==> src/rtl/lock_pkg.sv <==
// lock_pkg: keypad scanner state encoding, key codes and keymap helpers shared with the lock.
package lock_pkg;

    typedef enum logic [1:0] {SCAN, DEB_PRESS, HELD, DEB_REL} kp_state_e;

    localparam logic [3:0] KEY_A    = 4'd10;
    localparam logic [3:0] KEY_B    = 4'd11;
    localparam logic [3:0] KEY_C    = 4'd12;
    localparam logic [3:0] KEY_D    = 4'd13;
    localparam logic [3:0] KEY_STAR = 4'd14;
    localparam logic [3:0] KEY_HASH = 4'd15;

    // Rows top to bottom: 1 2 3 A / 4 5 6 B / 7 8 9 C / * 0 # D
    function automatic logic [3:0] key_code(input logic [1:0] row, input logic [1:0] col);
        logic [3:0] digit;
        digit = 4'(row) * 4'd3 + 4'(col) + 4'd1;
        return (row == 2'd3) ? ((col == 2'd0) ? KEY_STAR : (col == 2'd1) ? 4'd0 :
                                (col == 2'd2) ? KEY_HASH : KEY_D)
             : (col == 2'd3) ? KEY_A + 4'(row) : digit;
    endfunction

    function automatic logic [1:0] low_row(input logic [3:0] rs);
        return !rs[0] ? 2'd0 : !rs[1] ? 2'd1 : !rs[2] ? 2'd2 : 2'd3;
    endfunction

    function automatic logic [1:0] col_idx(input logic [3:0] col_n);
        return !col_n[0] ? 2'd0 : !col_n[1] ? 2'd1 : !col_n[2] ? 2'd2 : 2'd3;
    endfunction

endpackage

==> src/rtl/keypad_sync2.sv <==
// keypad_sync2: 4-bit two-flop synchronizer for the active-low keypad rows, resets to idle (all ones).
module keypad_sync2 (
    input  logic       hwclk,
    input  logic       reset_n,
    input  logic [3:0] d_i,
    output logic [3:0] q_o
);

    logic [3:0] s1_q, s2_q;

    always_ff @(posedge hwclk or negedge reset_n) begin
        if (!reset_n) begin
            s1_q <= 4'hF;
            s2_q <= 4'hF;
        end else begin
            s1_q <= d_i;
            s2_q <= s1_q;
        end
    end

    assign q_o = s2_q;

endmodule

==> src/rtl/keypad_scanner.sv <==
// keypad_scanner: 4x4 keypad column scan, single-key debounce and encode for the lock.
// Optional GHOST_REJECT_EN: reject multi-row samples instead of using lowest-row priority.
module keypad_scanner
    import lock_pkg::*;
#(
    parameter int SCAN_CYCLES     = 1200,
    parameter int DEBOUNCE_CYCLES = 240000
) (
    input  logic       hwclk,
    input  logic       reset_n,
    input  logic [3:0] row_n,
    output logic [3:0] col_n,
    output logic [3:0] button,
    output logic       bstate,
    output logic       key_strobe
);

    localparam int SW = $clog2(SCAN_CYCLES);
    localparam int DW = $clog2(DEBOUNCE_CYCLES);
    localparam logic [SW-1:0] SLOT_LAST = SW'(SCAN_CYCLES - 1);
    localparam logic [DW-1:0] DEB_LAST  = DW'(DEBOUNCE_CYCLES - 1);

    kp_state_e     state_q;
    logic [3:0]    rs, col_q, rows_q, button_q;
    logic [1:0]    row_q;
    logic [SW-1:0] slot_q;
    logic [DW-1:0] deb_q;
    logic          bstate_q, strobe_q, scan_hit, row_low;

    keypad_sync2 u_sync (
        .hwclk  (hwclk),
        .reset_n(reset_n),
        .d_i    (row_n),
        .q_o    (rs)
    );

    assign row_low = !rs[row_q];
`ifdef GHOST_REJECT_EN
    logic other_low;
    assign scan_hit  = (rs != 4'hF) && ($countones(~rs) == 1);
    assign other_low = |(~rs & ~(4'b0001 << row_q));
`else
    assign scan_hit  = rs != 4'hF;
`endif

    always_ff @(posedge hwclk or negedge reset_n) begin
        if (!reset_n) begin
            state_q  <= SCAN;
            col_q    <= 4'b1110;
            rows_q   <= 4'hF;
            row_q    <= 2'd0;
            slot_q   <= '0;
            deb_q    <= '0;
            button_q <= 4'd0;
            bstate_q <= 1'b0;
            strobe_q <= 1'b0;
        end else begin
            strobe_q <= 1'b0;
            case (state_q)
                SCAN: begin
`ifdef GHOST_REJECT_EN
                    // A ghost knocked us out of HELD: the release still goes through DEB_REL
                    if (bstate_q) begin
                        if (rs == 4'hF) begin
                            state_q <= DEB_REL;
                            deb_q   <= '0;
                        end
                    end else
`endif
                    if (slot_q != SLOT_LAST) begin
                        slot_q <= slot_q + 1'b1;
                    end else if (scan_hit) begin
                        slot_q  <= '0;
                        rows_q  <= rs;
                        row_q   <= low_row(rs);
                        deb_q   <= '0;
                        state_q <= DEB_PRESS;
                    end else begin
                        slot_q <= '0;
                        col_q  <= {col_q[2:0], col_q[3]};
                    end
                end
                DEB_PRESS: begin
                    if (rs != rows_q) begin
                        state_q <= SCAN;
                        slot_q  <= '0;
                        deb_q   <= '0;
                    end else if (deb_q == DEB_LAST) begin
                        state_q  <= HELD;
                        deb_q    <= '0;
                        button_q <= key_code(row_q, col_idx(col_q));
                        bstate_q <= 1'b1;
                        strobe_q <= 1'b1;
                    end else begin
                        deb_q <= deb_q + 1'b1;
                    end
                end
                HELD: begin
`ifdef GHOST_REJECT_EN
                    if (other_low) begin
                        state_q <= SCAN;
                        slot_q  <= '0;
                        deb_q   <= '0;
                    end else
`endif
                    if (!row_low) begin
                        state_q <= DEB_REL;
                        deb_q   <= '0;
                    end
                end
                DEB_REL: begin
                    if (row_low) begin
                        state_q <= HELD;
                        deb_q   <= '0;
                    end else if (deb_q == DEB_LAST) begin
                        state_q  <= SCAN;
                        deb_q    <= '0;
                        slot_q   <= '0;
                        bstate_q <= 1'b0;
                        col_q    <= {col_q[2:0], col_q[3]};
                    end else begin
                        deb_q <= deb_q + 1'b1;
                    end
                end
            endcase
        end
    end

    assign col_n      = col_q;
    assign button     = button_q;
    assign bstate     = bstate_q;
    assign key_strobe = strobe_q;

endmodule
==> config.mk <==
export PLATFORM = ihp-sg13g2
export DESIGN_NAME = keypad_scanner
export DESIGN_NICKNAME = d
export VERILOG_FILES = /design/src/rtl/lock_pkg.sv /design/src/rtl/keypad_sync2.sv /design/src/rtl/keypad_scanner.sv
export SDC_FILE = /design/constraint.sdc
export NUM_CORES = 1
export LEC_CHECK = 0
export BUFFER_PORTS_ARGS = -buffer_cell sg13g2_buf_4
export CAP_MARGIN = 10
export CORE_MARGIN = 22
export CORE_UTILIZATION = 25
export DETAILED_ROUTE_END_ITERATION = 7
export HOLD_SLACK_MARGIN = 0.15
export SLEW_MARGIN = 20
export SYNTH_ARGS = -nofsm -noshare
export SYNTH_HDL_FRONTEND = slang
export SYNTH_SLANG_ARGS = --single-unit
==> constraint.sdc <==
create_clock -name hwclk -period 2.3 [get_ports hwclk]
set_clock_uncertainty 0.15 [all_clocks]
set_input_delay 0 -clock hwclk [delete_from_list [all_inputs] [get_ports hwclk]]
set_output_delay 0 -clock hwclk [all_outputs]
set_load 0.01 [all_outputs]
Word level (Yosys, flattened, before mapping)
Cells that the tools add are included.
{"block": "totals", "reg_bits": 55, "in_bits": 6, "output_inout_bits": 10}
{"block": "classes", "add_sub_neg": 5, "mul": 1, "n_lt_le_gt_ge": 1, "eq_ne": 22, "n_mux": 46, "bitwise_logic": 2, "reduce_logical": 12}
{"op": "18-bit 2-to-1 mux", "count": 6}
{"op": "18-bit case mux with 4 select lines", "count": 1}
{"op": "11-bit 2-to-1 mux", "count": 4}
{"op": "11-bit case mux with 3 select lines", "count": 1}
{"op": "4-bit 2-to-1 mux", "count": 8}
{"op": "2-bit 2-to-1 mux", "count": 12}
{"op": "18-bit by 1-bit adder with 18-bit output (second input constant)", "count": 1}
{"op": "18-bit == test (second input constant)", "count": 1}
{"op": "2-bit inequality test (second input constant)", "count": 9}
{"op": "5-bit AND reduction", "count": 3}
{"op": "11-bit by 1-bit adder with 11-bit output (second input constant)", "count": 1}
{"op": "11-bit inequality test (second input constant)", "count": 1}
{"op": "2-bit == test (second input constant)", "count": 5}
{"op": "1-bit 2-to-1 mux", "count": 10}
{"op": "3-bit AND reduction", "count": 3}
{"op": "2-bit case mux with 4 select lines", "count": 1}
{"op": "4-bit case mux with 2 select lines", "count": 1}
{"op": "3-bit inequality test (second input constant)", "count": 2}
{"op": "4-bit by 1-bit adder with 4-bit output (second input constant)", "count": 1}
{"op": "4-bit by 2-bit adder with 4-bit output", "count": 1}
{"op": "4-bit by 2-bit adder with 4-bit output (first input constant)", "count": 1}
{"op": "2-bit by 1-bit == test with 1-bit output (second input constant)", "count": 2}
{"op": "2-bit logical NOT", "count": 2}
{"op": "2-bit by 2-bit multiplier with 4-bit output (second input constant)", "count": 1}
{"op": "other kinds (9)", "count": 11}

Longest topological paths before layout
Gate-level depths: netlist (run 1).
{"block": "depth", "ltp_word": 8, "mapped_depth": 8, "depth_no_buf": 6}

Hierarchy
Synthesis (run 1) repeated with hierarchy kept, for this count alone.
{"block": "hier_totals", "hier_cells": 338, "hier_area_um2": 5395.6}
{"mod": "keypad_scanner", "n_inst": 1, "cells_per_inst": 322, "area_per_inst_um2": 4945.6, "seq_area_each_um2": 2302.5}
{"mod": "keypad_sync2", "n_inst": 1, "cells_per_inst": 16, "area_per_inst_um2": 450.0, "seq_area_each_um2": 391.9}

Least setup slack after synthesis (run 1)
Ideal clock, no wire load.
{"block": "synth_timing", "path_kind": "register to register", "from": "register deb_q[0]", "to": "register col_q[0], in the netlist col_n[0]", "setup_time_ns": 0.123, "arrival_time_ns": 1.196, "required_ns": 2.027, "setup_slack_ns": 0.830, "stages_incl_launch_ff": 7, "path_buffers": 0, "period_less_slack_ns": 1.470, "cell_sequence": "dfrbpq_1 nand4_1 nor4_1 nand3_1 nor2_1 a22oi_1 mux2_2"}
{"block": "synth_between", "elab_chain_len": 3}
{"item": "from (decl)", "line_no": "keypad_scanner.sv:27", "rtl": "logic [DW-1:0] deb_q;"}
{"item": "from (signal assigned)", "line_no": "keypad_scanner.sv:95", "rtl": "deb_q <= deb_q + 1'b1;"}
{"item": "from (signal assigned)", "line_no": "keypad_scanner.sv:122", "rtl": "deb_q <= deb_q + 1'b1;"}
{"item": "18-bit == test", "line_no": "keypad_scanner.sv:115", "rtl": "end else if (deb_q == DEB_LAST) begin"}
{"item": "2-bit inequality test (no source line)"}
{"item": "5-bit AND reduction (no source line)"}
{"item": "to (signal assigned)", "line_no": "keypad_scanner.sv:80", "rtl": "col_q <= {col_q[2:0], col_q[3]};"}
{"item": "to (signal assigned)", "line_no": "keypad_scanner.sv:120", "rtl": "col_q <= {col_q[2:0], col_q[3]};"}
{"item": "to (decl)", "line_no": "keypad_scanner.sv:24", "rtl": "logic [3:0] rs, col_q, rows_q, button_q;"}
No other way between the ends.
A chain may end at the register's enable or synchronous reset.

Worst setup path after layout (run 1)
{"block": "layout_timing", "from": "register deb_q[1]", "to": "register deb_q[13]"}
{"block": "layout_between", "elab_chain_len": 4}
{"item": "18-bit by 1-bit adder with 18-bit output / 18-bit == test (equally long branches)"}
{"item": "18-bit 2-to-1 mux (*)", "line_no": "keypad_scanner.sv:88, keypad_scanner.sv:115"}
{"item": "18-bit 2-to-1 mux, on equally long branches", "line_no": "keypad_scanner.sv:112, keypad_scanner.sv:84"}
{"item": "18-bit case mux with 4 select lines (*)", "line_no": "keypad_scanner.sv:59", "rtl": "case (state_q)"}
Every way passes the cells marked *; elsewhere a longest branch is shown, timed or not.

==> flow_summary.yaml, run 1 <==
setup_path:
  crit_start: "deb_q[1]$_DFFE_PN0P_"
  worstPathRequired_ns: 2.21
  cp_cell_sequence: "nand4_1 > or2_2 > nor4_2 > a21oi_1 > buf_1 > a21oi_1 > o21ai_1"
  criticalPathCategory: "register to register"
  cp-end-kind: "register"
  cp_slowest_cell: "nand4_1"
  reg2reg_to: "deb_q[13]$_DFFE_PN0P_"
  path_delay_family: "simple AND/OR/NAND/NOR gates"
  r2r-start: "deb_q[1]$_DFFE_PN0P_"
  r2r_setup_slack_ns: 0.47
  ff2ff_path_depth: 7
  critPathMaxStageDelay_ns: 0.31
  cpMostUsedCell: "a21oi_1"
  worst-path-stages: 7
  crit_end: "deb_q[13]$_DFFE_PN0P_"
  worstSetupStartpointType: "register"
  worstPathMaxFanout: 6
  critPathBufInv: 1
  worstPathArrival_ns: 1.74
yosys:
  synth_top_area_share: 0.515
  ys_ff_latch: 55
  ys_warn_count: 1
  ys_top_cells_by_count: "dfrbpq_1 (55), o21ai_1 (29), inv_1 (25)"
  syn_inst: 308
  syn_nets: 314
  synthesis.area_um2: 5240
  yosys-top-cells-area: "dfrbpq_1 (51%), o21ai_1 (5.0%), mux2_1 (4.5%), a21o_1 (3.6%), nand2_1 (2.9%)"
  synth-seq-area-share: 0.515
  synthFlopType: "dfrbpq_1"
  synth.most_common_cell: "dfrbpq_1"
  syn_avg_cell_area_um2: 17.0
  yosysTopAreaCell: "dfrbpq_1"
  netlist-cell-type-count: 33
timing:
  fin_crit_sh: 0.798
  relSlewSlack: 0.853
  rsz0062_at_grt: "no"
  fmax_ghz: 0.545
  finalHoldViolCount: 0
  drv_fanout: 0
  setup_tns_ns: 0
  fin_ws_ns: 0.466
  layout_min_cycle_time_ns: 1.83
  setup_violations: 0
  slew_viol_final: 0
  tightest_slew_ns: 0.369
power_and_ir_drop:
  max-vdd-ir-drop_uv: 1640
  pwr_density_cell_nw_per_um2: 312
  cellLeakagePower_uw: 0.955
detailed_routing:
  vias: 2315
  via_per_inst: 6.60
  first_pass_iters: 4
  wl_per_cell_um: 24.5
  drtAntennaViolNets: 0
  drt_iter0_markers: 92
  totalWireLength_mm: 8.58
  drcViolationCount: 0
placed_design:
  preCtsSetupSlack_ns: 0.495
  gp_congestion: 0.483
  hpwlAfterDp_mm: 6.35
  port-buffer-count: 15
die:
  start_util: 0.252
  dieArea_um2: 35600
  die_w_um: 189
  tapCellCount: 0
  ios: 16
  rows: 38
  core_area_um2: 20800
  dieHeight_um: 189
finish:
  finalNetCount: 358
  area_growth_pct: 12.4
  drive_gt1_frac: 0.0969
  n_antenna_cell: 0
clock_network:
  cts-root-buf: "buf_8"
  cts_sinks: 55
  cts_tree: "built"
  cts_resized: 0
  cts.path.max_buffers: 2
  clkSlewWorstSetupHoldPaths_ns: 0.03
  cts_made_buffers: 9
  cts_max_level: 3
  clkLatencyLatePin_ns: 0.18
global_routing:
  grt_overflow_total: 0
  grt.total_usage: 0.0346
  grt_pass1_vias: 2426
  grt_max_degree: 9
  antenna_found_initial: 0
  grt_pass1_wl_mm: 14.5
hold_path:
  hold_class: "register to register"
outcome:
  outcome: "finished clean"
run:
  maxCapViolCount: 0
## stage by stage
step	cell area, um^2	hold WS [ns]	total power, uW	util	cells
finish	5890	0.139	1840	0.284	351
CTS	5870	0.150	1850	0.283	350
global placement	5470	-0.0246	1330	0.264	329
floorplan	5240	-0.0992	1310	-	308
detailed placement	5470	-0.0239	1330	0.264	329
global route	5890	0.152	1890	0.284	351
## area by class of cell
| class | count | area, um^2 |
|---|---|---|
| timing repair buffer | 44 | 537 |
| clock inverter | 1 | 5.44 |
| sequential | 55 | 2690 |
| clock buffer | 9 | 212 |
| fill | 1397 | 14900 |
| inverter | 25 | 136 |
| multi-input combinational | 217 | 2300 |
## kinds of logic after synthesis
logic type             synth area share
multiplexers                     0.0641
flip-flops                        0.515
XOR/XNOR                         0.0277
AO/OA/AOI/OAI                     0.132
buffers and inverters            0.0457
AND/OR/NAND/NOR                   0.216
## how the worst min path moves through the flow
stage	startpoint	to	slack (ns)	cells past startpoint
after floorplan	row_n[0]	u_sync.s1_q[0]$_DFF_PN1_	-0.1	1
after global placement	row_n[0]	u_sync.s1_q[0]$_DFF_PN1_	-0.02	2
after detailed placement	row_n[0]	u_sync.s1_q[0]$_DFF_PN1_	-0.02	2
after CTS	bstate$_DFFE_PN0P_	bstate$_DFFE_PN0P_	0.15	2
after global routing	row_n[0]	u_sync.s1_q[0]$_DFF_PN1_	0.15	3
final	bstate$_DFFE_PN0P_	bstate$_DFFE_PN0P_	0.14	2
## cell usage in the layout, fill, tap and decap left out, types with 2 or more instances in the layout
master,Yosys,layout
nor2b_1,9,9
and3_1,2,2
or2_1,2,2
xnor2_1,4,4
nand3b_1,3,3
buf_1,7,17
buf_4,3,15
and2_1,5,5
nand3_1,16,16
mux2_2,5,5
o21ai_1,29,29
a22oi_1,9,9
mux2_1,13,13
a21o_1,15,15
a21oi_1,12,12
a221oi_1,2,2
nor4_1,7,7
dlygate4sd3_1,0,12
inv_1,25,26
dfrbpq_1,55,55
nor3_1,12,12
xor2_1,6,6
nand4_1,11,11
nor2_1,17,17
nand2b_1,8,8
buf_8,0,9
or2_2,2,2
or4_1,2,2
nand2_1,21,21
## sequential cells by signal, summed over array words and instances, names as in the netlist
register / cells
row_q: 2
button: 4
rows_q: 4
bstate: 1
col_n: 4
state_q: 2
deb_q: 18
u_sync.q_o: 4
u_sync.s1_q: 4
slot_q: 11
key_strobe: 1
## what timing repair did
action / CTS / global route
endpoints found under the setup margin: 0 / 0
hold buffers: 11 / 1
endpoints found under the hold margin: 22 / 1
setup buffers: 0 / 0
## power breakdown
| part | internal (uW) | switching (uW) |
|---|---|---|
| Clock | 289 | 216 |
| Combinational | 20.7 | 17.0 |
| Sequential | 1290 | 3.41 |
| Total | 1600 | 237 |
## per-layer routing
layer   GRT usage  wire (um)  share of wire  vias up
Metal5          0          4        0.00047        -
Metal4          0        164          0.019        2
Metal3     0.0522       3660           0.43       44
Metal2     0.0910       4760           0.55     1055
Metal1          -          -              -     1214
## tightest hold or removal path: cells and delay by family (launching register included)
kind | cells | cell delay, ns
compound gates | 1 | 0.05
flops | 1 | 0.18
simple gates | 1 | 0.03
Note: power is estimated with default switching activity, not from simulation.
==> inputs of run 2 (changes only) <==
Clock period 2.3 ns to 1.9 ns, I/O delays scaled along.
==> run 2 against run 1 <==
Against the previous run:
- count of clock-buffer cells in the layout stayed put
- setup slack worse by 0.27 ns
- die area stayed put
- via count is 1.7% higher
- flip-flop and latch count stayed put
- core utilization is 0.23 points higher
- design area is 0.80% higher
- sequential share of layout area is 0.36 points lower
- final cell count is 1.7% higher
- first-iteration DRC count is 32% higher
- power is 21% higher
- combinational power is 21% higher
- critical endpoint is now deb_q[6]$_DFFE_PN0P_
- largest power group unchanged
==> flow_summary.yaml, run 2 (synthesized netlist as in run 1, its figures left out) <==
power_and_ir_drop:
  pwr_density_cell_nw_per_um2: 375
  cellLeakagePower_uw: 0.956
  total_power_uw: 2230
  max-vdd-ir-drop_uv: 6870
clock_network:
  cts.path.max_buffers: 2
  clkSlewWorstSetupHoldPaths_ns: 0.03
  cts-root-buf: "buf_8"
  cts_resized: 0
  clkLatencyLatePin_ns: 0.18
  cts_made_buffers: 9
  cts_setup_buffers: 0
  cts_max_level: 3
  cts_tree: "built"
  cts_sinks: 55
setup_path:
  worstPathMaxFanout: 7
  worstSetupStartpointType: "register"
  r2r_setup_slack_ns: 0.19
  criticalPathCategory: "register to register"
  worstPathArrival_ns: 1.60
  reg2reg_to: "deb_q[6]$_DFFE_PN0P_"
  r2r-start: "u_sync.q_o[1]$_DFF_PN1_"
  ff2ff_path_depth: 8
  worstPathRequired_ns: 1.80
  cp-end-kind: "register"
global_routing:
  grt.total_usage: 0.0342
  grt_pass1_vias: 2386
  antenna_found_initial: 0
  grt_overflow_total: 0
  grt_max_degree: 9
  grt_pass1_wl_mm: 14.4
finish:
  finalNetCount: 364
  largest_reg_flops: 18
  n_antenna_cell: 0
  top_regs: "deb_q: 18 flops, slot_q: 11 flops"
  mostFrequentLayoutCells: "dfrbpq_1 (55), o21ai_1 (29), inv_1 (26), nand2_1 (21), buf_1 (21)"
  mostFrequentLayoutCell: "dfrbpq_1"
  drive_gt1_frac: 0.101
  area_growth_pct: 13.3
  regMostFlops: "deb_q"
detailed_routing:
  detailroute.wirelength.metal4_um: 203
  vias: 2354
  drcViolationCount: 0
  drtAntennaViolNets: 0
  wl_per_cell_um: 24.0
  metal2Wirelength_mm: 4.78
  via_per_inst: 6.59
  totalWireLength_mm: 8.58
  route.metal3.wl_mm: 3.59
  drt_iter0_markers: 121
  first_pass_iters: 4
timing:
  fmax_ghz: 0.585
  setup_violations: 0
  relSlewSlack: 0.860
  rsz0062_at_grt: "no"
  fin_crit_sh: 0.899
  slew_viol_final: 0
  layout_min_cycle_time_ns: 1.71
  drv_fanout: 0
  setup_tns_ns: 0
  finalHoldViolCount: 0
  tightest_slew_ns: 0.352
hold_path:
  hold_class: "register to register"
  holdPathStages: 1
  hp-start: "button[0]$_DFFE_PN0P_"
  min_delay_worst_endpoint: "button[0]$_DFFE_PN0P_"
run:
  maxCapViolCount: 0
die:
  dieArea_um2: 35600
  core_area_um2: 20800
  start_util: 0.252
  rows: 38
  tapCellCount: 0
  dieHeight_um: 189
  ios: 16
  die_w_um: 189
outcome:
  outcome: "finished clean"
placed_design:
  gp_congestion: 0.486
  hpwlAfterDp_mm: 6.37
  port-buffer-count: 15
run 2: cell types whose count changed in the layout (fill, tap and decap cells not counted):
cell   change
buf_1      +4
buf_2      +2
run 2: what timing repair did:
item / 4_1_cts / 5_1_grt
hold buffers: 11 / 1
endpoints found under the setup margin: 0 / 0
endpoints found under the hold margin: 26 / 1
run 2: worst max-delay path, stage by stage (launching register included):
cell and delay [ns]:
dfrbpq_1 0.22, xor2_1 0.12, nor3_1 0.15, nand4_1 0.21, buf_1 0.19, nand2_1 0.18
buf_1 0.18, a21oi_1 0.09, o21ai_1 0.09
run 2: area by class of cell:
class                   count  area [um^2]
fillers                  1383        14800
clock inverters             1         5.44
repair buffers             50          584
clock buffers               9          212
flip-flops and latches     55         2690
multi-input cells         217         2300
inverters                  25          136
run 2: where the power goes:
group / internal [uW] / total, uW / switching [uW]
Sequential: 1560 / 1560 / 4.47
Combinational: 24.7 / 45.7 / 20.9
Clock: 350 / 618 / 267
Total: 1930 / 2230 / 292
run 2: routing by layer:
| layer | part of all wire | vias up | GRT usage |
|---|---|---|---|
| Metal1 | - | 1234 | - |
| Metal2 | 0.56 | 1076 | 0.0921 |
| Metal3 | 0.42 | 44 | 0.0499 |
| Metal4 | 0.024 | 0 | 0 |
| Metal5 | 0 | - | 0 |
run 2: how the worst max path moves through the flow:
| stage | startpoint | endpoint | slack (ns) | cells after the start |
|---|---|---|---|---|
| 2_1_floorplan | deb_q[0]$_DFFE_PN0P_ | col_n[0]$_DFFE_PN0P_ | 0.43 | 6 |
| 3_3_place_gp | u_sync.q_o[1]$_DFF_PN1_ | deb_q[6]$_DFFE_PN0P_ | 0.24 | 8 |
| 3_5_place_dp | u_sync.q_o[1]$_DFF_PN1_ | deb_q[6]$_DFFE_PN0P_ | 0.19 | 8 |
| 4_1_cts | u_sync.q_o[1]$_DFF_PN1_ | deb_q[6]$_DFFE_PN0P_ | 0.19 | 8 |
| 5_1_grt | u_sync.q_o[1]$_DFF_PN1_ | deb_q[6]$_DFFE_PN0P_ | 0.03 | 8 |
| 6_report | u_sync.q_o[1]$_DFF_PN1_ | deb_q[6]$_DFFE_PN0P_ | 0.19 | 8 |
run 2: per-stage QoR:
step | utilization | std cells | worst slack, ns | hold WS [ns] | cell area (um^2)
3_5_place_dp | 0.266 | 335 | 0.189 | -0.0277 | 5520
5_1_grt | 0.286 | 357 | 0.0257 | 0.150 | 5930
3_3_place_gp | 0.266 | 335 | 0.235 | -0.0248 | 5520
4_1_cts | 0.285 | 356 | 0.195 | 0.151 | 5920
2_1_floorplan | - | 308 | 0.430 | -0.0992 | 5240
6_report | 0.286 | 357 | 0.192 | 0.165 | 5930
==> inputs of run 3 (changes only) <==
Settings changed: SYNTH_HIERARCHICAL set to 1.
==> run 3 against run 2 <==
Against the previous run:
- worst hold slack worse by 0.0076 ns
- synthesized area rose by 3.0%
- register-to-register slack is essentially flat
- largest power group unchanged
==> flow_summary.yaml, run 3 <==
power_and_ir_drop:
  max-vdd-ir-drop_uv: 4950
  total_power_uw: 2230
  cellLeakagePower_uw: 0.955
  pwr_density_cell_nw_per_um2: 362
detailed_routing:
  via_per_inst: 6.62
  wl_per_cell_um: 24.5
  drtAntennaViolNets: 0
  route.metal3.wl_mm: 4.41
  detailroute.wirelength.metal4_um: 181
  first_pass_iters: 4
  drcViolationCount: 0
  metal2Wirelength_mm: 5.11
  vias: 2622
  drt_iter0_markers: 157
  totalWireLength_mm: 9.72
yosys:
  ys_ff_latch: 55
  synthFlopType: "dfrbpq_1"
  synth_top_area_share: 0.499
  syn_avg_cell_area_um2: 16.0
  ys_top_cells_by_count: "dfrbpq_1 (55), o21ai_1 (42), inv_1 (34), nand3_1 (34), nand2_1 (28)"
  netlist-cell-type-count: 29
  ys_warn_count: 4
  syn_nets: 344
  yosysTopAreaCell: "dfrbpq_1"
  synth.most_common_cell: "dfrbpq_1"
  yosys-top-cells-area: "dfrbpq_1 (50%), o21ai_1 (7.1%), nand3_1 (5.7%), mux2_1 (4.4%), nand4_1 (4.2%)"
  syn_inst: 338
  synthesis.area_um2: 5400
  synth-seq-area-share: 0.499
placed_design:
  dp.cells: 374
  hpwlAfterDp_mm: 7.42
  gp_congestion: 0.483
  port-buffer-count: 15
finish:
  area_growth_pct: 14.5
  drive_gt1_frac: 0.0985
  largest_reg_flops: 18
  n_antenna_cell: 0
  stdcell_count: 396
  mostFrequentLayoutCell: "dfrbpq_1"
  mostFrequentLayoutCells: "dfrbpq_1 (55), o21ai_1 (42), inv_1 (35), nand3_1 (34), buf_1 (33)"
  top_regs: "deb_q: 18 flops, slot_q: 11 flops"
  regMostFlops: "deb_q"
  finalNetCount: 403
die:
  ios: 16
  start_util: 0.257
  dieHeight_um: 191
  dieArea_um2: 36400
  rows: 38
  die_w_um: 191
  tapCellCount: 0
  core_area_um2: 21000
global_routing:
  antenna_found_initial: 0
  grt_pass1_wl_mm: 15.9
  grt_pass1_vias: 2639
  grt_max_degree: 9
  grt_most_used_layer: "Metal2"
  grt_overflow_total: 0
  grt_util_metal4: 0
  grt.total_usage: 0.0369
  use_metal2: 0.0916
  use_metal3: 0.0595
hold_path:
  hold_class: "register to register"
  holdPathStages: 2
setup_path:
  cp-end-kind: "register"
  worstPathArrival_ns: 1.60
  criticalPathCategory: "register to register"
  ff2ff_path_depth: 6
  worstSetupStartpointType: "register"
  worstPathMaxFanout: 7
  worstPathRequired_ns: 1.81
clock_network:
  cts_max_level: 3
  cts_sinks: 55
  cts_tree: "built"
  clkSlewWorstSetupHoldPaths_ns: 0.03
  cts_made_buffers: 9
  cts-root-buf: "buf_8"
  clkLatencyLatePin_ns: 0.18
  cts.path.max_buffers: 2
  cts_setup_buffers: 0
timing:
  tightest_slew_ns: 0.405
  rsz0062_at_grt: "no"
  layout_min_cycle_time_ns: 1.70
  fin_crit_sh: 0.894
  drv_fanout: 0
  setup_violations: 0
  setup_tns_ns: 0
  finalHoldViolCount: 0
  relSlewSlack: 0.839
  fmax_ghz: 0.589
  slew_viol_final: 0
run:
  maxCapViolCount: 0
outcome:
  outcome: "finished clean"
[run 3: area by class of cell]
class                           instances  area (um^2)
Fill cell                            1411        14900
Sequential cell                        55         2690
Multi-Input combinational cell        226         2340
Timing Repair Buffer                   63          680
Inverter                               42          243
Clock buffer                            9          212
Clock inverter                          1         5.44
[run 3: report_power, final]
group | internal, uW | total (uW) | switching, uW
Combinational | 22.5 | 50.4 | 27.9
Clock | 350 | 622 | 271
Sequential | 1560 | 1560 | 1.56
Total | 1930 | 2230 | 301
[run 3: kinds of logic after synthesis]
family          count (synthesis)  synth area share
mux                            14            0.0508
compound gates                 70             0.129
buf+inv                        57            0.0669
flops                          55             0.499
simple gates                  134             0.233
xor+xnor                        8            0.0215
[run 3: repair_timing]
action | in CTS | in global routing
resized for setup | 0 | 0
hold buffers | 12 | 0
hold endpoints to repair | 31 | 0
[run 3: critical path: stages, from the launching register on]
cell	delay (ns)
dfrbpq_1	0.23
nand4_1	0.30
nor2_2	0.16
nand3_1	0.19
a221oi_1	0.25
buf_1	0.22
o21ai_1	0.08
[run 3: final timing paths]
kind / start / end / slack (ns)
max: deb_q[2]$_DFFE_PN0P_ / slot_q[8]$_DFFE_PN0P_ / 0.20
min: rows_q[1]$_DFFE_PN1P_ / rows_q[1]$_DFFE_PN1P_ / 0.16
max reg2reg: deb_q[2]$_DFFE_PN0P_ / slot_q[8]$_DFFE_PN0P_ / 0.20
min reg2reg: rows_q[1]$_DFFE_PN1P_ / rows_q[1]$_DFFE_PN1P_ / 0.16
max in group asynchronous: reset_n / deb_q[5]$_DFFE_PN0P_ / 0.82
min in group asynchronous: reset_n / col_n[2]$_DFFE_PN1P_ / 0.25
[run 3: through the flow]
| stage | hold WS (ns) | area, um^2 | utilization | worst slack (ns) |
|---|---|---|---|---|
| after floorplan | -0.102 | 5400 | - | 0.476 |
| after global placement | -0.0246 | 5760 | 0.274 | 0.276 |
| after detailed placement | -0.0239 | 5760 | 0.274 | 0.210 |
| after CTS | 0.158 | 6180 | 0.294 | 0.210 |
| after global routing | 0.158 | 6180 | 0.294 | 0.0742 |
| final | 0.158 | 6180 | 0.294 | 0.202 |
[run 3: routing by layer]
metal / vias up / share of wire
Metal1: 1367 / -
Metal4: 2 / 0.019
Metal2: 1189 / 0.53
Metal3: 64 / 0.45
Metal5: - / 0.0019
